`config.mk`:
```
export PLATFORM = ihp-sg13g2
export DESIGN_NAME = keypad_bcd_entry_flat
export DESIGN_NICKNAME = d
export VERILOG_FILES = /design/src/rtl/keypad_pkg.sv /design/src/rtl/keypad_bcd_entry_if.sv /design/src/rtl/keypad_scanner.sv /design/src/rtl/keypad_bcd_entry.sv /design/src/flat_wrapper.sv
export SDC_FILE = /design/constraint.sdc
export NUM_CORES = 1
export LEC_CHECK = 0
export BUFFER_PORTS_ARGS = -buffer_cell sg13g2_buf_2
export CAP_MARGIN = 10
export CORE_UTILIZATION = 62
export CTS_CLUSTER_SIZE = 8
export DETAILED_ROUTE_END_ITERATION = 7
export PLACE_DENSITY = 0.95
export SYNTH_ARGS = -nofsm -noshare
export SYNTH_HDL_FRONTEND = slang
export SYNTH_HIERARCHICAL = 1
export SYNTH_SLANG_ARGS = --single-unit
```
`constraint.sdc`:
```
create_clock -name CLK -period 2.36 [get_ports CLK]
set_input_delay 0.472 -clock CLK [delete_from_list [all_inputs] [get_ports CLK]]
set_output_delay 0.472 -clock CLK [all_outputs]
set_load 0.005 [all_outputs]
```
`src/rtl/keypad_pkg.sv`:
```
// Shared definitions for the keypad entry block: scanner FSM states,
// key_code constants and the row/column-to-code map.
package keypad_pkg;

    typedef enum logic [1:0] {
        SCAN     = 2'd0,
        DEBOUNCE = 2'd1,
        HELD     = 2'd2
    } scan_state_t;

    localparam logic [3:0] KEY_A    = 4'd10;
    localparam logic [3:0] KEY_B    = 4'd11;
    localparam logic [3:0] KEY_C    = 4'd12;
    localparam logic [3:0] KEY_D    = 4'd13;
    localparam logic [3:0] KEY_STAR = 4'd14;
    localparam logic [3:0] KEY_HASH = 4'd15;

    // Physical layout: r0 = 1 2 3 A, r1 = 4 5 6 B, r2 = 7 8 9 C, r3 = * 0 # D
    function automatic logic [3:0] key_map(input logic [1:0] row, input logic [1:0] col);
        logic [3:0] code;
        case ({row, col})
            4'h0: code = 4'd1;
            4'h1: code = 4'd2;
            4'h2: code = 4'd3;
            4'h3: code = KEY_A;
            4'h4: code = 4'd4;
            4'h5: code = 4'd5;
            4'h6: code = 4'd6;
            4'h7: code = KEY_B;
            4'h8: code = 4'd7;
            4'h9: code = 4'd8;
            4'hA: code = 4'd9;
            4'hB: code = KEY_C;
            4'hC: code = KEY_STAR;
            4'hD: code = 4'd0;
            4'hE: code = KEY_HASH;
            default: code = KEY_D;
        endcase
        return code;
    endfunction

endpackage

```
`src/rtl/keypad_bcd_entry_if.sv`:
```
// Keypad pins plus the decoded BCD/key outputs of keypad_bcd_entry.
// master = the entry block, slave = board/display side.
interface keypad_bcd_entry_if;
    logic [3:0] ROW;
    logic [3:0] COL;
    logic [3:0] units;
    logic [3:0] tens;
    logic [3:0] hundreds;
    logic [3:0] thousands;
    logic       key_valid;
    logic [3:0] key_code;

    modport master (
        input  ROW,
        output COL, units, tens, hundreds, thousands, key_valid, key_code
    );

    modport slave (
        output ROW,
        input  COL, units, tens, hundreds, thousands, key_valid, key_code
    );
endinterface

```
`src/rtl/keypad_scanner.sv`:
```
// Column scanner, single-key debouncer and key decoder for a 4x4 matrix.
// key_hit/hit_code are the accept strobe for the current cycle; the parent
// registers them on the same edge as the FSM enters HELD.
// Optional auto-repeat is built when KEYPAD_AUTOREPEAT_EN is defined.
// ROW is expected to be synchronised to CLK before it reaches this block.
module keypad_scanner
    import keypad_pkg::*;
#(
    parameter int SCAN_DIV       = 1000,
    parameter int DEBOUNCE_SCANS = 8,
    parameter int REPEAT_DELAY   = 60,
    parameter int REPEAT_RATE    = 15
) (
    input  logic       CLK,
    input  logic       RESET,
    input  logic [3:0] row_n,
    output logic [3:0] col_n,
    output logic       key_hit,
    output logic [3:0] hit_code
);

    localparam int SLOT_W = (SCAN_DIV > 1) ? $clog2(SCAN_DIV) : 1;
    localparam int DEB_W  = $clog2(DEBOUNCE_SCANS + 1);
    localparam logic [SLOT_W-1:0] SLOT_LAST  = SLOT_W'(SCAN_DIV - 1);
    localparam logic [DEB_W-1:0]  DEB_ONE    = DEB_W'(1);
    localparam logic [DEB_W-1:0]  DEB_TARGET = DEB_W'(DEBOUNCE_SCANS);

    if (SCAN_DIV < 1 || DEBOUNCE_SCANS < 1 || REPEAT_DELAY < 1 || REPEAT_RATE < 1) begin : g_bad_cfg
        $error("keypad_scanner: all timing parameters must be >= 1");
    end

    scan_state_t       state;
    logic [SLOT_W-1:0] slot_cnt;
    logic [1:0]        col_idx;
    logic [1:0]        row_idx;
    logic [1:0]        first_row;
    logic [DEB_W-1:0]  deb_cnt;
    logic [DEB_W-1:0]  deb_next;
    logic              sample;
    logic              any_low;
    logic              held_low;

`ifdef KEYPAD_AUTOREPEAT_EN
    localparam int REP_MAX = (REPEAT_DELAY > REPEAT_RATE) ? REPEAT_DELAY : REPEAT_RATE;
    localparam int REP_W   = $clog2(REP_MAX + 1);

    logic [REP_W-1:0] rep_cnt;
    logic [REP_W-1:0] rep_next;
    logic [REP_W-1:0] rep_target;
    logic             rep_phase;
    logic             rep_fire;
`endif

    // Sample strobe, row priority encode and the accept decision for this cycle
    always_comb begin
        sample    = (slot_cnt == SLOT_LAST);
        any_low   = (row_n != 4'hF);
        held_low  = ~row_n[row_idx];
        deb_next  = deb_cnt + DEB_ONE;
        first_row = 2'd0;
        for (int r = 3; r >= 0; r--) begin
            if (!row_n[r]) first_row = 2'(r);
        end
`ifdef KEYPAD_AUTOREPEAT_EN
        rep_next   = rep_cnt + REP_W'(1);
        rep_target = rep_phase ? REP_W'(REPEAT_RATE) : REP_W'(REPEAT_DELAY);
        rep_fire   = held_low && (rep_next == rep_target);
`endif
        key_hit  = 1'b0;
        hit_code = key_map(row_idx, col_idx);
        if (sample) begin
            case (state)
                SCAN: begin
                    // A one-sample debounce accepts straight out of SCAN
                    if (any_low && (DEB_TARGET == DEB_ONE)) begin
                        key_hit  = 1'b1;
                        hit_code = key_map(first_row, col_idx);
                    end
                end
                DEBOUNCE: key_hit = held_low && (deb_next == DEB_TARGET);
`ifdef KEYPAD_AUTOREPEAT_EN
                HELD:     key_hit = rep_fire;
`else
                HELD:     key_hit = 1'b0;
`endif
                default:  key_hit = 1'b0;
            endcase
        end
    end

    // Scan/debounce/hold FSM; COL only moves on samples taken in SCAN or on exit to SCAN
    always_ff @(posedge CLK) begin
        if (RESET) begin
            state    <= SCAN;
            slot_cnt <= '0;
            col_idx  <= 2'd0;
            col_n    <= 4'b1110;
            row_idx  <= 2'd0;
            deb_cnt  <= '0;
`ifdef KEYPAD_AUTOREPEAT_EN
            rep_cnt   <= '0;
            rep_phase <= 1'b0;
`endif
        end else begin
            slot_cnt <= sample ? '0 : slot_cnt + SLOT_W'(1);
            if (sample) begin
                case (state)
                    SCAN: begin
                        if (!any_low) begin
                            col_idx <= col_idx + 2'd1;
                            col_n   <= {col_n[2:0], col_n[3]};
                        end else begin
                            row_idx <= first_row;
                            if (DEB_TARGET == DEB_ONE) begin
                                state   <= HELD;
                                deb_cnt <= '0;
`ifdef KEYPAD_AUTOREPEAT_EN
                                rep_cnt   <= '0;
                                rep_phase <= 1'b0;
`endif
                            end else begin
                                state   <= DEBOUNCE;
                                deb_cnt <= DEB_ONE;
                            end
                        end
                    end
                    DEBOUNCE: begin
                        if (held_low) begin
                            if (deb_next == DEB_TARGET) begin
                                state   <= HELD;
                                deb_cnt <= '0;
`ifdef KEYPAD_AUTOREPEAT_EN
                                rep_cnt   <= '0;
                                rep_phase <= 1'b0;
`endif
                            end else begin
                                deb_cnt <= deb_next;
                            end
                        end else begin
                            state   <= SCAN;
                            deb_cnt <= '0;
                            col_idx <= col_idx + 2'd1;
                            col_n   <= {col_n[2:0], col_n[3]};
                        end
                    end
                    HELD: begin
                        if (held_low) begin
                            deb_cnt <= '0;
`ifdef KEYPAD_AUTOREPEAT_EN
                            if (rep_fire) begin
                                rep_cnt   <= '0;
                                rep_phase <= 1'b1;
                            end else begin
                                rep_cnt <= rep_next;
                            end
`endif
                        end else begin
`ifdef KEYPAD_AUTOREPEAT_EN
                            rep_cnt   <= '0;
                            rep_phase <= 1'b0;
`endif
                            if (deb_next == DEB_TARGET) begin
                                state   <= SCAN;
                                deb_cnt <= '0;
                                col_idx <= col_idx + 2'd1;
                                col_n   <= {col_n[2:0], col_n[3]};
                            end else begin
                                deb_cnt <= deb_next;
                            end
                        end
                    end
                    default: state <= SCAN;
                endcase
            end
        end
    end

endmodule

```
`src/rtl/keypad_bcd_entry.sv`:
```
// 4x4 keypad to 4-digit BCD entry. Digits shift in from the right,
// A clears, B backspaces; C, D, * and # only report key_valid/key_code.
// Build option: define KEYPAD_AUTOREPEAT_EN to auto-repeat held keys.
module keypad_bcd_entry
    import keypad_pkg::*;
#(
    parameter int SCAN_DIV       = 1000,
    parameter int DEBOUNCE_SCANS = 8,
    parameter int REPEAT_DELAY   = 60,
    parameter int REPEAT_RATE    = 15
) (
    input  logic                CLK,
    input  logic                RESET,
    keypad_bcd_entry_if.master  bus
);

    logic       key_hit;
    logic [3:0] hit_code;
    logic [3:0] units_q;
    logic [3:0] tens_q;
    logic [3:0] hundreds_q;
    logic [3:0] thousands_q;
    logic       key_valid_q;
    logic [3:0] key_code_q;

    keypad_scanner #(
        .SCAN_DIV       (SCAN_DIV),
        .DEBOUNCE_SCANS (DEBOUNCE_SCANS),
        .REPEAT_DELAY   (REPEAT_DELAY),
        .REPEAT_RATE    (REPEAT_RATE)
    ) u_scanner (
        .CLK      (CLK),
        .RESET    (RESET),
        .row_n    (bus.ROW),
        .col_n    (bus.COL),
        .key_hit  (key_hit),
        .hit_code (hit_code)
    );

    // Apply the accepted key to the BCD register on the same edge as key_valid
    always_ff @(posedge CLK) begin
        if (RESET) begin
            units_q     <= 4'd0;
            tens_q      <= 4'd0;
            hundreds_q  <= 4'd0;
            thousands_q <= 4'd0;
            key_valid_q <= 1'b0;
            key_code_q  <= 4'd0;
        end else begin
            key_valid_q <= key_hit;
            if (key_hit) begin
                key_code_q <= hit_code;
                if (hit_code <= 4'd9) begin
                    thousands_q <= hundreds_q;
                    hundreds_q  <= tens_q;
                    tens_q      <= units_q;
                    units_q     <= hit_code;
                end else if (hit_code == KEY_A) begin
                    units_q     <= 4'd0;
                    tens_q      <= 4'd0;
                    hundreds_q  <= 4'd0;
                    thousands_q <= 4'd0;
                end else if (hit_code == KEY_B) begin
                    units_q     <= tens_q;
                    tens_q      <= hundreds_q;
                    hundreds_q  <= thousands_q;
                    thousands_q <= 4'd0;
                end
            end
        end
    end

    assign bus.units     = units_q;
    assign bus.tens      = tens_q;
    assign bus.hundreds  = hundreds_q;
    assign bus.thousands = thousands_q;
    assign bus.key_valid = key_valid_q;
    assign bus.key_code  = key_code_q;

endmodule

```
`src/flat_wrapper.sv`:
```
// flat-port wrapper written by rule: the top's interface ports become plain ports
module keypad_bcd_entry_flat import keypad_pkg::*;
#(
    parameter int SCAN_DIV       = 1000,
    parameter int DEBOUNCE_SCANS = 8,
    parameter int REPEAT_DELAY   = 60,
    parameter int REPEAT_RATE    = 15
)
  (CLK, RESET, bus_ROW, bus_COL, bus_units, bus_tens, bus_hundreds, bus_thousands, bus_key_valid, bus_key_code);
  keypad_bcd_entry_if bus_i ();
  input  logic CLK;
  input  logic RESET;
  input wire logic [$bits(bus_i.ROW)-1:0] bus_ROW;
  output wire logic [$bits(bus_i.COL)-1:0] bus_COL;
  output wire logic [$bits(bus_i.units)-1:0] bus_units;
  output wire logic [$bits(bus_i.tens)-1:0] bus_tens;
  output wire logic [$bits(bus_i.hundreds)-1:0] bus_hundreds;
  output wire logic [$bits(bus_i.thousands)-1:0] bus_thousands;
  output wire logic [$bits(bus_i.key_valid)-1:0] bus_key_valid;
  output wire logic [$bits(bus_i.key_code)-1:0] bus_key_code;
  assign bus_i.ROW = bus_ROW;
  assign bus_COL = bus_i.COL;
  assign bus_units = bus_i.units;
  assign bus_tens = bus_i.tens;
  assign bus_hundreds = bus_i.hundreds;
  assign bus_thousands = bus_i.thousands;
  assign bus_key_valid = bus_i.key_valid;
  assign bus_key_code = bus_i.key_code;
  keypad_bcd_entry #(.SCAN_DIV(SCAN_DIV), .DEBOUNCE_SCANS(DEBOUNCE_SCANS), .REPEAT_DELAY(REPEAT_DELAY), .REPEAT_RATE(REPEAT_RATE)) u_core (.CLK(CLK), .RESET(RESET), .bus(bus_i));
endmodule
```
`ihp-sg13g2_excerpts/config.mk`:
```
# From ihp-sg13g2/config.mk (excerpt)
# The design's config.mk overrides what is set with ?=.
export DONT_USE_CELLS += \
sg13g2_lgcp_1 \
sg13g2_sighold \
sg13g2_slgcp_1 \
sg13g2_dfrbp_2
export MIN_ROUTING_LAYER    ?= Metal2
export MAX_ROUTING_LAYER    ?= Metal5
```
`ihp-sg13g2_excerpts/tech.lef`:
```
# From ihp-sg13g2/lef/sg13g2_tech.lef (excerpt)
LAYER Metal2
  TYPE ROUTING ;
  DIRECTION VERTICAL ;
  PITCH 0.48 ;
  WIDTH 0.20 ;
END Metal2
LAYER Metal3
  TYPE ROUTING ;
  DIRECTION HORIZONTAL ;
  PITCH 0.42 ;
  WIDTH 0.20 ;
END Metal3
LAYER Metal4
  TYPE ROUTING ;
  DIRECTION VERTICAL ;
  PITCH 0.48 ;
  WIDTH 0.20 ;
END Metal4
LAYER Metal5
  TYPE ROUTING ;
  DIRECTION HORIZONTAL ;
  PITCH 0.42 ;
  WIDTH 0.20 ;
END Metal5
# From ihp-sg13g2/lef/sg13g2_stdcell.lef (excerpt)
SITE CoreSite
  CLASS CORE ;
  SIZE 0.48 BY 3.78 ;
END CoreSite
```
`ihp-sg13g2_excerpts/setRC.tcl`:
```
# From ihp-sg13g2/setRC.tcl (excerpt)
# kohm/um and pF/um, for estimates until the routed wires are extracted.
set_layer_rc -layer Metal2 -resistance 2.53519E-03 -capacitance 1.69121E-04
set_layer_rc -layer Metal3 -resistance 1.54329E-03 -capacitance 1.82832E-04
set_layer_rc -layer Metal4 -resistance 6.31424E-04 -capacitance 1.66454E-04
set_layer_rc -layer Metal5 -resistance 6.84051E-04 -capacitance 8.57431E-05
set_wire_rc -signal -resistance 2.07259E-03 -capacitance 1.73072E-04
set_wire_rc -clock -resistance 2.48603E-03 -capacitance 1.44812E-04
```
`ihp-sg13g2_excerpts/cells.lib`:
```
/* Excerpt of the cell library that the flow read, with its values unchanged. Cells: for some kinds
   of gate, the type with the most total area after synthesis of run 1. It also covers part of the
   worst setup path after synthesis of run 1. Delay tables are given for some arcs of that path, cut
   to the rows and columns near its slews and loads. The other tables are samples, cut to their
   first index points. Other cells, attributes and tables are omitted. */
/* ihp-sg13g2/lib/sg13g2_stdcell_typ_1p20V_25C.lib */
library (sg13g2_stdcell_typ_1p20V_25C) {
  delay_model : table_lookup;
  capacitive_load_unit (1,pf);
  leakage_power_unit : "1pW";
  time_unit : "1ns";
  voltage_unit : "1V";
  input_threshold_pct_fall : 50;
  input_threshold_pct_rise : 50;
  nom_temperature : 25;
  nom_voltage : 1.2;
  output_threshold_pct_fall : 50;
  output_threshold_pct_rise : 50;
  slew_lower_threshold_pct_fall : 20;
  slew_lower_threshold_pct_rise : 20;
  slew_upper_threshold_pct_fall : 80;
  slew_upper_threshold_pct_rise : 80;
  operating_conditions (sg13g2_stdcell_typ_1p20V_25C) {
    process : 1;
    temperature : 25;
    voltage : 1.2;
  }
  power_lut_template (POWER_7x7ds1) {
    variable_1 : input_transition_time;
    variable_2 : total_output_net_capacitance;
  }
  lu_table_template (TIMING_DELAY_7x7ds1) {
    variable_1 : input_net_transition;
    variable_2 : total_output_net_capacitance;
  }
  power_lut_template (passive_POWER_7x1ds1) {
    variable_1 : input_transition_time;
  }
  cell (sg13g2_a21oi_1) {
    area : 9.072;
    cell_leakage_power : 114.477;
    pin (Y) {
      direction : "output";
      function : "!((A1*A2)+B1)";
      max_capacitance : 0.3;
      timing () {
        related_pin : "A1";
        timing_sense : negative_unate;
        timing_type : combinational;
        cell_rise (TIMING_DELAY_7x7ds1) {
          index_1 ("0.0186, 0.0966");
          index_2 ("0.001, 0.0234");
          values ( \
            "0.0469102, 0.178703", \
            "0.0726478, 0.211162" \
          );
        }
      }
      internal_power () {
        related_pin : "B1";
        rise_power (POWER_7x7ds1) {
          index_1 ("0.0186, 0.0966, 0.174");
          index_2 ("0.001, 0.0234, 0.039");
          values ( \
            "0.00220478, 0.00264468, 0.0026041", \
            "0.00214634, 0.00240001, 0.00244723", \
            "0.00229774, 0.00232475, 0.00238325" \
          );
        }
      }
    }
    pin (A1) {
      direction : "input";
      capacitance : 0.00301392;
    }
    pin (A2) {
      direction : "input";
      capacitance : 0.00304949;
    }
    pin (B1) {
      direction : "input";
      capacitance : 0.00287829;
    }
  }
  cell (sg13g2_and2_1) {
    area : 9.072;
    pin (X) {
      direction : "output";
      function : "(A*B)";
      max_capacitance : 0.3;
      timing () {
        related_pin : "A";
        timing_sense : positive_unate;
        timing_type : combinational;
        cell_rise (TIMING_DELAY_7x7ds1) {
          index_1 ("0.174, 0.3294");
          index_2 ("0.001, 0.0234");
          values ( \
            "0.119611, 0.190195", \
            "0.149466, 0.222967" \
          );
        }
      }
    }
    pin (A) {
      direction : "input";
      capacitance : 0.00254256;
    }
    pin (B) {
      direction : "input";
      capacitance : 0.00253612;
    }
  }
  cell (sg13g2_buf_8) {
    area : 23.5872;
    pin (X) {
      direction : "output";
      function : "A";
      max_capacitance : 2.4;
      timing () {
        related_pin : "A";
        timing_sense : positive_unate;
        timing_type : combinational;
        cell_rise (TIMING_DELAY_7x7ds1) {
          index_1 ("0.0186, 0.0966");
          index_2 ("0.001, 0.1872");
          values ( \
            "0.0558704, 0.128711", \
            "0.0936785, 0.167695" \
          );
        }
      }
    }
    pin (A) {
      direction : "input";
      capacitance : 0.00856578;
    }
  }
  cell (sg13g2_dfrbpq_1) {
    area : 48.9888;
    cell_leakage_power : 510.516;
    pin (Q) {
      direction : "output";
      function : "IQ";
      max_capacitance : 0.3;
    }
    pin (CLK) {
      direction : "input";
      capacitance : 0.00276968;
      internal_power () {
        rise_power (passive_POWER_7x1ds1) {
          index_1 ("0.0186, 0.0966, 0.174");
          values ( \
            "0.0110468, 0.0106605, 0.0106869" \
          );
        }
      }
    }
    pin (D) {
      direction : "input";
      capacitance : 0.00141962;
    }
    pin (RESET_B) {
      direction : "input";
      capacitance : 0.00508666;
    }
    ff (IQ,IQN) {
      clear : "RESET_B'";
      clocked_on : "CLK";
      next_state : "D";
    }
  }
  cell (sg13g2_mux2_1) {
    area : 18.144;
    cell_leakage_power : 246.339;
    pin (X) {
      direction : "output";
      function : "(!S*A0)+(S*A1)";
      max_capacitance : 0.3;
    }
    pin (A0) {
      direction : "input";
      capacitance : 0.00278055;
    }
    pin (A1) {
      direction : "input";
      capacitance : 0.00288461;
    }
    pin (S) {
      direction : "input";
      capacitance : 0.00505031;
    }
  }
  cell (sg13g2_mux4_1) {
    area : 38.1024;
    pin (X) {
      direction : "output";
      function : "(A0*(!S0*!S1))+(A1*(S0*!S1))+(A2*(!S0*S1))+(A3*(S0*S1))";
      max_capacitance : 0.3;
      timing () {
        related_pin : "A3";
        timing_sense : positive_unate;
        timing_type : combinational;
        cell_fall (TIMING_DELAY_7x7ds1) {
          index_1 ("0.0186, 0.0966, 0.174");
          index_2 ("0.001, 0.0234");
          values ( \
            "0.171646, 0.252591", \
            "0.202228, 0.283032", \
            "0.227146, 0.308496" \
          );
        }
      }
    }
    pin (A0) {
      direction : "input";
      capacitance : 0.0027824;
    }
    pin (A1) {
      direction : "input";
      capacitance : 0.00275974;
    }
    pin (A2) {
      direction : "input";
      capacitance : 0.00278105;
    }
    pin (A3) {
      direction : "input";
      capacitance : 0.00284281;
    }
    pin (S0) {
      direction : "input";
      capacitance : 0.00824878;
    }
    pin (S1) {
      direction : "input";
      capacitance : 0.00501805;
    }
  }
  cell (sg13g2_nand2_1) {
    area : 7.2576;
    cell_leakage_power : 81.2456;
    pin (Y) {
      direction : "output";
      function : "!(A*B)";
      max_capacitance : 0.3;
    }
    pin (A) {
      direction : "input";
      capacitance : 0.00288593;
    }
    pin (B) {
      direction : "input";
      capacitance : 0.00297812;
    }
  }
  cell (sg13g2_nand3_1) {
    area : 9.072;
    pin (Y) {
      direction : "output";
      function : "!(A*B*C)";
      max_capacitance : 0.3;
      timing () {
        related_pin : "B";
        timing_sense : negative_unate;
        timing_type : combinational;
        cell_fall (TIMING_DELAY_7x7ds1) {
          index_1 ("0.0186, 0.0966");
          index_2 ("0.001, 0.0234");
          values ( \
            "0.0533148, 0.188643", \
            "0.0793009, 0.223065" \
          );
        }
      }
    }
    pin (A) {
      direction : "input";
      capacitance : 0.00287977;
    }
    pin (B) {
      direction : "input";
      capacitance : 0.00300949;
    }
    pin (C) {
      direction : "input";
      capacitance : 0.00297917;
    }
  }
  cell (sg13g2_nor2_1) {
    area : 7.2576;
    cell_leakage_power : 82.9235;
    pin (Y) {
      direction : "output";
      function : "!(A+B)";
      max_capacitance : 0.3;
    }
    pin (A) {
      direction : "input";
      capacitance : 0.00304068;
    }
    pin (B) {
      direction : "input";
      capacitance : 0.00291906;
    }
  }
  cell (sg13g2_nor4_1) {
    area : 10.8864;
    pin (Y) {
      direction : "output";
      function : "!(A+B+C+D)";
      max_capacitance : 0.3;
      timing () {
        related_pin : "B";
        timing_sense : negative_unate;
        timing_type : combinational;
        cell_rise (TIMING_DELAY_7x7ds1) {
          index_1 ("0.0186, 0.0966");
          index_2 ("0.001, 0.0234");
          values ( \
            "0.110973, 0.377816", \
            "0.136035, 0.404107" \
          );
        }
      }
    }
    pin (A) {
      direction : "input";
      capacitance : 0.00298675;
    }
    pin (B) {
      direction : "input";
      capacitance : 0.003003;
    }
    pin (C) {
      direction : "input";
      capacitance : 0.00297233;
    }
    pin (D) {
      direction : "input";
      capacitance : 0.00283259;
    }
  }
}
```
=== Use of the excerpt's cells after synthesis of run 1 ===
{| class="wikitable"
|+ Cells by type
! cell type !! count !! area (um^2)
|-
| dfrbpq_1 || 45 || 2204.5
|-
| a21oi_1 || 23 || 208.7
|-
| nor2_1 || 28 || 203.2
|-
| nand2_1 || 24 || 174.2
|-
| mux2_1 || 6 || 108.9
|-
| nand3_1 || 11 || 99.8
|-
| and2_1 || 5 || 45.4
|-
| mux4_1 || 1 || 38.1
|-
| buf_8 || 1 || 23.6
|-
| nor4_1 || 1 || 10.9
|-
| other types (26) || 112 || 1231.9
|-
| all cells || 257 || 4349.0
|}

=== Worst setup path after synthesis of run 1, arc by arc ===
OpenSTA, ideal clock, no wires.

* Kind: in2reg
* Arrival at the input port: 0.4720 ns

{| class="wikitable"
|+ Arc by arc
! cell type !! arc !! edge in and out !! slew at the input (ns) !! output load (pF) !! arc delay (ns) !! output arrival (ns)
|-
| mux4_1 || A3->X || fall->fall || 0.0000 || 0.0187 || 0.2284 || 0.7004
|-
| nor4_1 || B->Y || fall->rise || 0.0868 || 0.0137 || 0.2844 || 0.9848
|-
| and2_1 || A->X || rise->rise || 0.2940 || 0.0087 || 0.1677 || 1.1525
|-
| buf_8 || A->X || rise->rise || 0.0565 || 0.0329 || 0.0868 || 1.2393
|-
| buf_16 || A->X || rise->rise || 0.0314 || 0.0300 || 0.0679 || 1.3072
|-
| nand3_1 || B->Y || rise->fall || 0.0221 || 0.0030 || 0.0668 || 1.3741
|-
| a21oi_1 || A1->Y || fall->rise || 0.0766 || 0.0014 || 0.0686 || 1.4426
|}

* Data arrival time: 1.4426 ns
* Required time: 2.2335 ns
* Slack: 0.7909 ns

==> results of run 1 <==
-- layout make-up --
class / instances / area, sq um
repair buffers: 42 / 359
tie cells: 45 / 327
clock inverters: 3 / 16.3
flip-flops and latches: 45 / 2200
fillers: 297 / 1590
inverters: 8 / 43.5
clock buffers: 9 / 131
multi-input cells: 190 / 1920
-- layout by cell type (no fill, tap or decap), drive strengths merged --
cell    Yosys  layout
and3        3       3
nand2      26      26
mux2        8       8
nor3       14      14
a22oi       2       2
nor4        1       1
or4         1       1
and4        3       3
nand4       5       5
or2         7       7
tiehi       2      45
nor2       28      28
xnor2       5       5
mux4        1       1
a21o        1       1
nand3      11      11
o21ai       5       5
buf        12      51
dfrbpq     45      45
and2        5       5
a21oi      24      24
nand2b     12      12
inv         8      11
nor2b      11      11
nand3b      1       1
xor2        6       6
a221oi     10      10
-- kinds of logic after synthesis --
family	Yosys count
flip-flops	45
AO/OA/AOI/OAI	42
XOR/XNOR	11
AND/OR/NAND/NOR	128
buffers and inverters	20
multiplexers	9
other	2
-- registers in the layout, summed over array words and instances (netlist names) --
register,flops
u_core/u_scanner/state,2
u_core/u_scanner/col_idx,2
u_core/u_scanner/deb_cnt,4
u_core/u_scanner/col_n,4
u_core/bus.hundreds,4
u_core/bus.tens,4
u_core/u_scanner/slot_cnt,10
u_core/u_scanner/row_idx,2
u_core/bus.key_code,4
u_core/bus.units,4
u_core/bus.thousands,4
u_core/bus.key_valid,1
-- layer usage --
layer	global-route usage, %	vias up	share of wire, %
Metal5	0	-	0
Metal4	0	0	1.6
Metal3	9.49	39	39
Metal2	19.2	858	59
Metal1	-	1052	-
-- critical path, cell delays in order (launching register included) --
cell,delay [ns]
dfrbpq_1,0.22
and3_1,0.22
nand4_1,0.25
nor4_1,0.23
buf_1,0.19
nand2_2,0.13
buf_1,0.17
a221oi_1,0.11
nor3_1,0.07
-- power by group through the flow --
stage          sequential (mW)  combinational [mW]  clock, mW
2_1_floorplan             1.04              0.0207          0
6_report                  1.03              0.0308      0.308
3_3_place_gp              1.04              0.0276          0
3_5_place_dp              1.04              0.0293          0
4_1_cts                   1.03              0.0294      0.313
5_1_grt                   1.03              0.0350      0.341
-- worst paths after layout --
path / startpoint / depth (start not counted) / to / slack, ns
worst min register to register: u_core/bus.key_code[3] / 2 / u_core/bus.key_code[3] / 0.31
worst max register to register: u_core/u_scanner/slot_cnt[0] / 8 / u_core/bus.tens[1] / 0.64
worst min-delay path: u_core/bus.key_code[3] / 2 / u_core/bus.key_code[3] / 0.31
worst max-delay path: u_core/u_scanner/slot_cnt[0] / 8 / u_core/bus.tens[1] / 0.64
-- through the flow --
step	setup WS [ns]	instances	instance area (sq um)	utilization [%]	hold WS [ns]
floorplan	0.791	300	4660	-	0.267
global placement	0.590	330	4850	73.6	0.285
detailed placement	0.537	330	4850	73.6	0.297
CTS	0.673	342	5000	75.8	0.310
global route	0.492	342	5000	75.8	0.332
finish	0.641	342	5000	75.8	0.309
==> metrics.md, run 1 <==
| Metric | Value |
|---|---|
| Status | complete, no violations |
| Area share of and/or/nand/nor cells after synthesis | 25.8% |
| Worst clock skew | 0.00744 ns |
| Vias in the first global route | 1936 |
| Core Region | 6590 sq um |
| Worst Setup End Kind | register |
| Die Y-Extent | 119 um |
| Clock power share | 22.6% |
| # diodes | 0 |
| Share of cells above drive strength 1 | 13.5% |
| Syn. warnings | 5 |
| Initial antenna violation count | 0 |
| Switch Pwr | 0.189 mW |
| Logic gate share of total power | 2.3% |
| Max-fanout violation count | 0 |
| PortBufs | 30 |
| RSZ-0062 raised after global routing | no |
| Root buffer cell | buf_4 |
| Worst IR drop on VDD | 2.93 mV |
| Htree depth | 3 |
| Sw Ratio | 13.8% |
| Leak Pwr | 121 nW |
| Worst-Margin Slew | 0.309 ns |
| Grt total ovfl | 0 |
| Initial core utilization | 66.0% |
| Vias | 1949 |
| Max Fanout on Critical Path | 8 |
| Share of the synthesized area in the top cell type | 50.7% |
| CP Launch Type | register |
| Post-CTS setup buffer count | 0 |
| Main combinational cell family by area after synthesis | simple AND/OR/NAND/NOR gates |
| First-pass DRT Iterations | 4 |
| Worst-Skew Late Latency | 0.23 ns |
| Internal cell power | 1.18 mW |
| Metal3 WL post-DR | 2670 um |
| Final Max Slew Viols | 0 |
| WL Metal4 | 110 um |
| CTS Buffer Depth | 2 |
| Commonest cells in the netlist | 45 x dfrbpq_1, 28 x nor2_1, 24 x nand2_1 |
| Remaining DRCs | 0 |
| Initial DRC Count | 102 |
| First-pass GRT wire length | 11100 um |
| Critical path class | register to register |
| Count of different cell masters after synthesis | 36 |
| Post-CTS Resized | 0 |
| Main area contributors after synthesis | dfrbpq_1 51%, a21oi_1 4.8%, nor2_1 4.7% |
| Metal2 WL | 4050 um |
| Worst hold path type | register to register |
| Gpl congestion | 0.471 |
| Synthesis-stage register bit count | 45 |
| Number of clock sinks | 45 |
| Compound-Gate Fraction of Synth Area | 10.3% |
| GRT Util Overall | 6.86% |
| Seq/Total Area, Yosys | 50.7% |
| Final Cycle Share | 72.9% |
| Routed Antenna Nets | 0 |
| Fin. Hold Viols | 0 |
| Fmax | 582 MHz |
| Most common cell in the netlist | dfrbpq_1 |
| Mapped cell area | 4350 sq um |
| Tmin final | 1.72 ns |
| DR vias/cell | 5.70 |
| Dpl hpwl | 5300 um |
| Seq pwr share | 75.2% |
| Area leader, netlist | dfrbpq_1 |
| Die span in x | 119 um |
| Max-Cap Viols | 0 |
| Final wirelength | 6820 um |
| Power per cell area | 274 nW/um^2 |
| Largest net degree at the start of global routing | 9 |
| Synth Instances | 257 |
| Num CTS Buffers | 9 |
| Syn Area/Cell | 16.9 sq um |
| Pwr Total | 1.37 mW |
| Worst path arrival time | 1.83 ns |
| Tapcell count | 0 |
| Max_slew headroom | 87.7% |
| Critical Path RT | 2.47 ns |
| Routed WL per cell | 20.0 um |
| Post-synthesis mux area share | 4.30% |
| Die area | 14100 sq um |
| XOR/XNOR Fraction of Synth Area | 3.67% |
| Syn-to-layout area delta | 14.9% |
| FP Rows | 21 |
| Post-synth top flop | dfrbpq_1 |
| Hold Buf Count CTS | 0 |
| Clock slew at reported path FFs | 0.04 ns |
| CTS tree | built |
| IO Pins | 31 |
| Nets | 347 |
| Setup Viol. Count Final | 0 |
| Final setup TNS | 0 ns |
No activity file was read; power rests on OpenSTA's default activity.
==> run 2: changes to the inputs <==
--- a/config.mk
+++ b/config.mk
@@ -7,10 +7,10 @@
 export LEC_CHECK = 0
 export BUFFER_PORTS_ARGS = -buffer_cell sg13g2_buf_2
 export CAP_MARGIN = 10
-export CORE_UTILIZATION = 62
+export CORE_UTILIZATION = 58
 export CTS_CLUSTER_SIZE = 8
 export DETAILED_ROUTE_END_ITERATION = 7
-export PLACE_DENSITY = 0.95
+export PLACE_DENSITY = 0.93
 export SYNTH_ARGS = -nofsm -noshare
 export SYNTH_HDL_FRONTEND = slang
 export SYNTH_HIERARCHICAL = 1
==> constraint.sdc (replaced) <==
create_clock -name CLK -period 1.6 [get_ports CLK]
set_input_delay 0.32 -clock CLK [delete_from_list [all_inputs] [get_ports CLK]]
set_output_delay 0.32 -clock CLK [all_outputs]
set_load 0.005 [all_outputs]
==> run 2 against run 1 <==
Total power up 47%; critical path type unchanged; register-to-register slack worse by 0.50 ns; sequential cell count unchanged; die area up 4.8%; cell count up 3.2%; critical endpoint is now u_core/bus.thousands[0]; clock power up 47%; count of clock-buffer cells in the layout unchanged.
==> metrics.md, run 2 (synthesis gave the netlist of run 1 again) <==
| Metric | Value |
|---|---|
| Tapcell count | 0 |
| Max-fanout violation count | 0 |
| Setup Viol. Count Final | 0 |
| CP startpoint | u_core/u_scanner/row_idx[0] |
| Status | complete, no violations |
| Switch Pwr | 0.277 mW |
| Power per cell area | 396 nW/um^2 |
| Max FFs per register | 10 |
| CTS Buffer Depth | 2 |
| Worst clock skew | 0.00428 ns |
| Critical path cell sequence | mux4_1, nor4_1, buf_2, and2_1, buf_1, nand3_1, a21oi_1 |
| Critical Path RT | 1.70 ns |
| Htree depth | 3 |
| Pwr Total | 2.02 mW |
| Worst-Skew Late Latency | 0.23 ns |
| Logic gate share of total power | 2.3% |
| Post-CTS setup buffer count | 0 |
| Die area | 14800 sq um |
| Tmin final | 1.46 ns |
| Clock slew at reported path FFs | 0.04 ns |
| Final wirelength | 6910 um |
| PortBufs | 30 |
| RSZ-0062 raised after global routing | no |
| Die Y-Extent | 122 um |
| Max-Cap Viols | 0 |
| Hold Path Depth | 2 |
| CP Capture Point | u_core/bus.thousands[0] |
| Leak Pwr | 151 nW |
| CP peak stage delay | 0.28 ns |
| IO Pins | 31 |
| Critical path class | register to register |
| FP Rows | 22 |
| Fmax | 685 MHz |
| Hold Buf Count CTS | 0 |
| WL Metal4 | 180 um |
| Vias | 1987 |
| Slowest CP cell | mux4_1 |
| Initial DRC Count | 112 |
| Metal3 WL post-DR | 2750 um |
| Max layer used | Metal4 |
| Gpl congestion | 0.479 |
| First-pass DRT Iterations | 4 |
| Worst hold path type | primary input to register |
| Nets | 358 |
| Max Fanout on Critical Path | 6 |
| Number of clock sinks | 45 |
| Area after DPL | 4920 sq um |
| Core Region | 7150 sq um |
| Fill cells | 337 |
| Initial core utilization | 60.9% |
| Vias in the first global route | 1980 |
| Largest register by flop count | u_core/u_scanner/slot_cnt |
| Worst-Margin Slew | 0.204 ns |
| Fin. Hold Viols | 0 |
| CP Launch Type | register |
| Syn-to-layout area delta | 17.0% |
| Initial antenna violation count | 0 |
| Max_slew headroom | 91.8% |
| CTS tree | built |
| Remaining DRCs | 0 |
| Die span in x | 122 um |
| # diodes | 0 |
| R2R setup slack | 0.14 ns |
| Worst IR drop on VDD | 3.13 mV |
| Dpl hpwl | 5360 um |
| Routed Antenna Nets | 0 |
| Most frequent cells in the layout | 45 x dfrbpq_1, 45 x tiehi, 32 x buf_2 |
| Final setup TNS | 0 ns |
| Sw Ratio | 13.7% |
| Non-filler instance count after layout | 353 |
| Worst path arrival time | 1.56 ns |
| Largest net degree at the start of global routing | 9 |
| Routed WL per cell | 19.6 um |
| Internal cell power | 1.74 mW |
| Post-CTS Resized | 0 |
| Final Max Slew Viols | 0 |
| Share of cells above drive strength 1 | 13.9% |
| Grt total ovfl | 0 |
| Worst r2r dst | u_core/bus.thousands[0] |
| Root buffer cell | buf_4 |
| Reg2reg path depth | 7 |
| Worst Setup End Kind | register |
| Final Cell Area | 5090 sq um |
| Placed Instances | 338 |
| Num CTS Buffers | 9 |
| Final Cycle Share | 91.2% |
| GRT Util Overall | 6.88% |
| Seq pwr share | 75.2% |
| First-pass GRT wire length | 11400 um |
| Launch point of the worst reg-to-reg path | u_core/u_scanner/row_idx[0] |
| Clock power share | 22.5% |
| DR vias/cell | 5.63 |
| Metal2 WL | 3980 um |
==> run 2: worst max-delay path: cells and delay by family (launching register included) <==
kind / cells / cell delay (ns)
buf+inv: 2 / 0.29
mux: 1 / 0.28
flops: 1 / 0.27
simple gates: 3 / 0.39
compound gates: 1 / 0.09
==> run 2: power by group through the flow <==
stage,Sequential (mW),Combinational [mW],Clock [mW]
6_report,1.52,0.0454,0.454
2_1_floorplan,1.54,0.0306,0
4_1_cts,1.52,0.0432,0.467
3_3_place_gp,1.54,0.0417,0
5_1_grt,1.51,0.0528,0.508
3_5_place_dp,1.54,0.0427,0
==> run 2: area by class of cell <==
cell class	count	area, sq um	share of cell area, %
Clock inverter	3	16.3	0.321
Clock buffer	9	131	2.57
Multi-Input combinational cell	190	1920	37.7
Sequential cell	45	2200	43.3
Inverter	8	43.5	0.856
Tie cell	45	327	6.42
Timing Repair Buffer	53	450	8.84
==> run 2: through the flow <==
stage	hold WS (ns)	utilization, %	setup WS [ns]
2_1_floorplan	0.267	-	0.183
3_3_place_gp	0.284	68.9	0.133
3_5_place_dp	0.288	68.9	0.0801
4_1_cts	0.239	70.9	0.120
5_1_grt	0.233	71.2	0.0314
6_report	0.245	71.2	0.140
==> run 2: routing by layer <==
metal   global-route usage [%]  up-vias
Metal5                       0        -
Metal4                       0        0
Metal3                    9.69       42
Metal2                    18.9      867
Metal1                       -     1078
==> run 2: worst min-delay path by stage <==
stage | startpoint | end | slack (ns)
2_1_floorplan | u_core/u_scanner/slot_cnt[0] | u_core/u_scanner/slot_cnt[0] | 0.27
3_3_place_gp | u_core/u_scanner/deb_cnt[3] | u_core/u_scanner/deb_cnt[3] | 0.28
3_5_place_dp | u_core/u_scanner/slot_cnt[0] | u_core/u_scanner/slot_cnt[0] | 0.29
4_1_cts | RESET | u_core/u_scanner/slot_cnt[0] | 0.24
5_1_grt | RESET | u_core/u_scanner/slot_cnt[0] | 0.23
6_report | RESET | u_core/u_scanner/slot_cnt[0] | 0.24
==> run 3: changes to the inputs <==
--- a/config.mk
+++ b/config.mk
@@ -10,6 +10,7 @@
 export CORE_UTILIZATION = 58
 export CTS_CLUSTER_SIZE = 8
 export DETAILED_ROUTE_END_ITERATION = 7
+export MAX_ROUTING_LAYER = Metal4
 export PLACE_DENSITY = 0.93
 export SYNTH_ARGS = -nofsm -noshare
 export SYNTH_HDL_FRONTEND = slang
==> run 3 against run 2 <==
Non-clock buffer count unchanged; sequential power about the same; clock skew is 0.0011 ns higher; first-iteration DRC count is 30% lower; count of clock-buffer cells in the layout unchanged; die area unchanged; via count is 0.45% higher; clock power about the same; combinational power barely moved; sequential share of layout area did not move; sequential cell count is the same.
==> metrics.md, run 3 (synthesis gave the netlist of run 1 again) <==
| Metric | Value |
|---|---|
| Routed WL per cell | 19.5 um |
| CP Launch Type | register |
| Final setup TNS | 0 ns |
| DR vias/cell | 5.65 |
| Vias | 1996 |
| IO Pins | 31 |
| Num CTS Buffers | 9 |
| Final Max Slew Viols | 0 |
| Critical Path RT | 1.70 ns |
| Root buffer cell | buf_4 |
| Power per cell area | 397 nW/um^2 |
| Max-Cap Viols | 0 |
| Fin. Hold Viols | 0 |
| Fmax | 678 MHz |
| Initial core utilization | 60.9% |
| Worst path arrival time | 1.57 ns |
| Most frequent cells in the layout | 45 x dfrbpq_1, 45 x tiehi, 32 x buf_2 |
| Die Y-Extent | 122 um |
| Worst Hold Launch | RESET |
| Syn-to-layout area delta | 17.0% |
| Status | complete, no violations |
| Die area | 14800 sq um |
| Worst clock skew | 0.00543 ns |
| # diodes | 0 |
| R2R setup slack | 0.12 ns |
| RSZ-0062 raised after global routing | no |
| Number of clock sinks | 45 |
| Core Region | 7150 sq um |
| Remaining DRCs | 0 |
| Nets | 358 |
| Worst r2r dst | u_core/bus.thousands[0] |
| Max Fanout on Critical Path | 6 |
| Post-CTS Resized | 0 |
| Clock slew at reported path FFs | 0.04 ns |
| Reg2reg path depth | 7 |
| CTS Buffer Depth | 2 |
| Leak Pwr | 151 nW |
| Die span in x | 122 um |
| First-pass DRT Iterations | 4 |
| CTS tree | built |
| Final wirelength | 6890 um |
| Max_slew headroom | 91.9% |
| Max-fanout violation count | 0 |
| Logic gate share of total power | 2.2% |
| Gpl congestion | 0.591 |
| Worst-Margin Slew | 0.204 ns |
| Critical path class | register to register |
| Hold Path End | u_core/u_scanner/slot_cnt[0] |
| Final Cycle Share | 92.2% |
| WHS | 0.244 ns |
| FP Rows | 22 |
| Grt total ovfl | 0 |
| Share of cells above drive strength 1 | 13.9% |
| First-pass GRT wire length | 11400 um |
| Largest net degree at the start of global routing | 9 |
| Initial antenna violation count | 0 |
| Worst hold path type | primary input to register |
| Htree depth | 3 |
| Sw Ratio | 13.8% |
| Internal cell power | 1.74 mW |
| Switch Pwr | 0.279 mW |
| Tapcell count | 0 |
| Initial DRC Count | 78 |
| Dpl hpwl | 5360 um |
| Worst Setup End Kind | register |
| Largest register by flop count | u_core/u_scanner/slot_cnt |
| Hold Path Depth | 2 |
| Setup Viol. Count Final | 0 |
| Pwr Total | 2.02 mW |
| Launch point of the worst reg-to-reg path | u_core/u_scanner/row_idx[0] |
| Vias in the first global route | 1998 |
| PortBufs | 30 |
| Tmin final | 1.48 ns |
| Worst IR drop on VDD | 3.13 mV |
| Clock power share | 22.6% |
| Seq pwr share | 75.1% |
| GRT Util Overall | 9.55% |
| Worst-Skew Late Latency | 0.23 ns |
| Fill cells | 335 |
| Routed Antenna Nets | 0 |
| Max FFs per register | 10 |
==> run 3: power by group through the flow <==
stage	sequential (mW)	combinational (mW)	clock, mW
2_1_floorplan	1.54	0.0306	0
3_3_place_gp	1.54	0.0417	0
3_5_place_dp	1.54	0.0427	0
4_1_cts	1.52	0.0432	0.467
5_1_grt	1.51	0.0528	0.505
6_report	1.52	0.0454	0.456
==> run 3: how the worst max path moves through the flow <==
| stage | startpoint | endpoint | slack, ns |
|---|---|---|---|
| after CTS | u_core/u_scanner/row_idx[0] | u_core/bus.thousands[0] | 0.12 |
| after global routing | u_core/u_scanner/slot_cnt[8] | u_core/bus.thousands[2] | 0.02 |
| final | u_core/u_scanner/row_idx[0] | u_core/bus.thousands[0] | 0.12 |
| after detailed placement | bus_ROW[3] | u_core/bus.thousands[2] | 0.08 |
| after floorplan | bus_ROW[3] | u_core/bus.units[0] | 0.18 |
| after global placement | bus_ROW[3] | u_core/bus.thousands[1] | 0.13 |
==> run 3: per-layer routing <==
layer,track usage (%),part of all wire [%],vias to the layer above,wire length (um)
Metal1,-,-,1080,-
Metal2,18.9,57,868,3940
Metal3,9.67,40,48,2750
Metal4,0,2.9,0,202
Metal5,-,0,-,0
==> run 3: worst max-delay path, stage by stage, from the launching register on <==
cell,delay (ns)
dfrbpq_1,0.27
mux4_1,0.28
nor4_1,0.16
buf_2,0.14
and2_1,0.13
buf_1,0.15
nand3_1,0.11
a21oi_1,0.10
==> run 3: area by class of cell <==
type                       instances  area (sq um)  area share [%]
sequential                        45          2200            43.3
multi-input combinational        190          1920            37.7
timing repair buffer              53           450            8.84
tie                               45           327            6.42
clock buffer                       9           131            2.57
inverter                           8          43.5           0.856
clock inverter                     3          16.3           0.321
==> run 3: metrics by stage <==
step / util, % / std cells / setup WS, ns / area (sq um)
CTS: 70.9 / 350 / 0.120 / 5070
finish: 71.2 / 353 / 0.125 / 5090
global placement: 68.9 / 338 / 0.133 / 4920
global route: 71.2 / 353 / 0.0199 / 5090
floorplan: - / 300 / 0.183 / 4660
detailed placement: 68.9 / 338 / 0.0801 / 4920
==> run 3: timing repair <==
item / 4_1_cts / 5_1_grt
setup buffers: 0 / 3
setup endpoints to repair: 0 / 2
hold buffers: 0 / 0
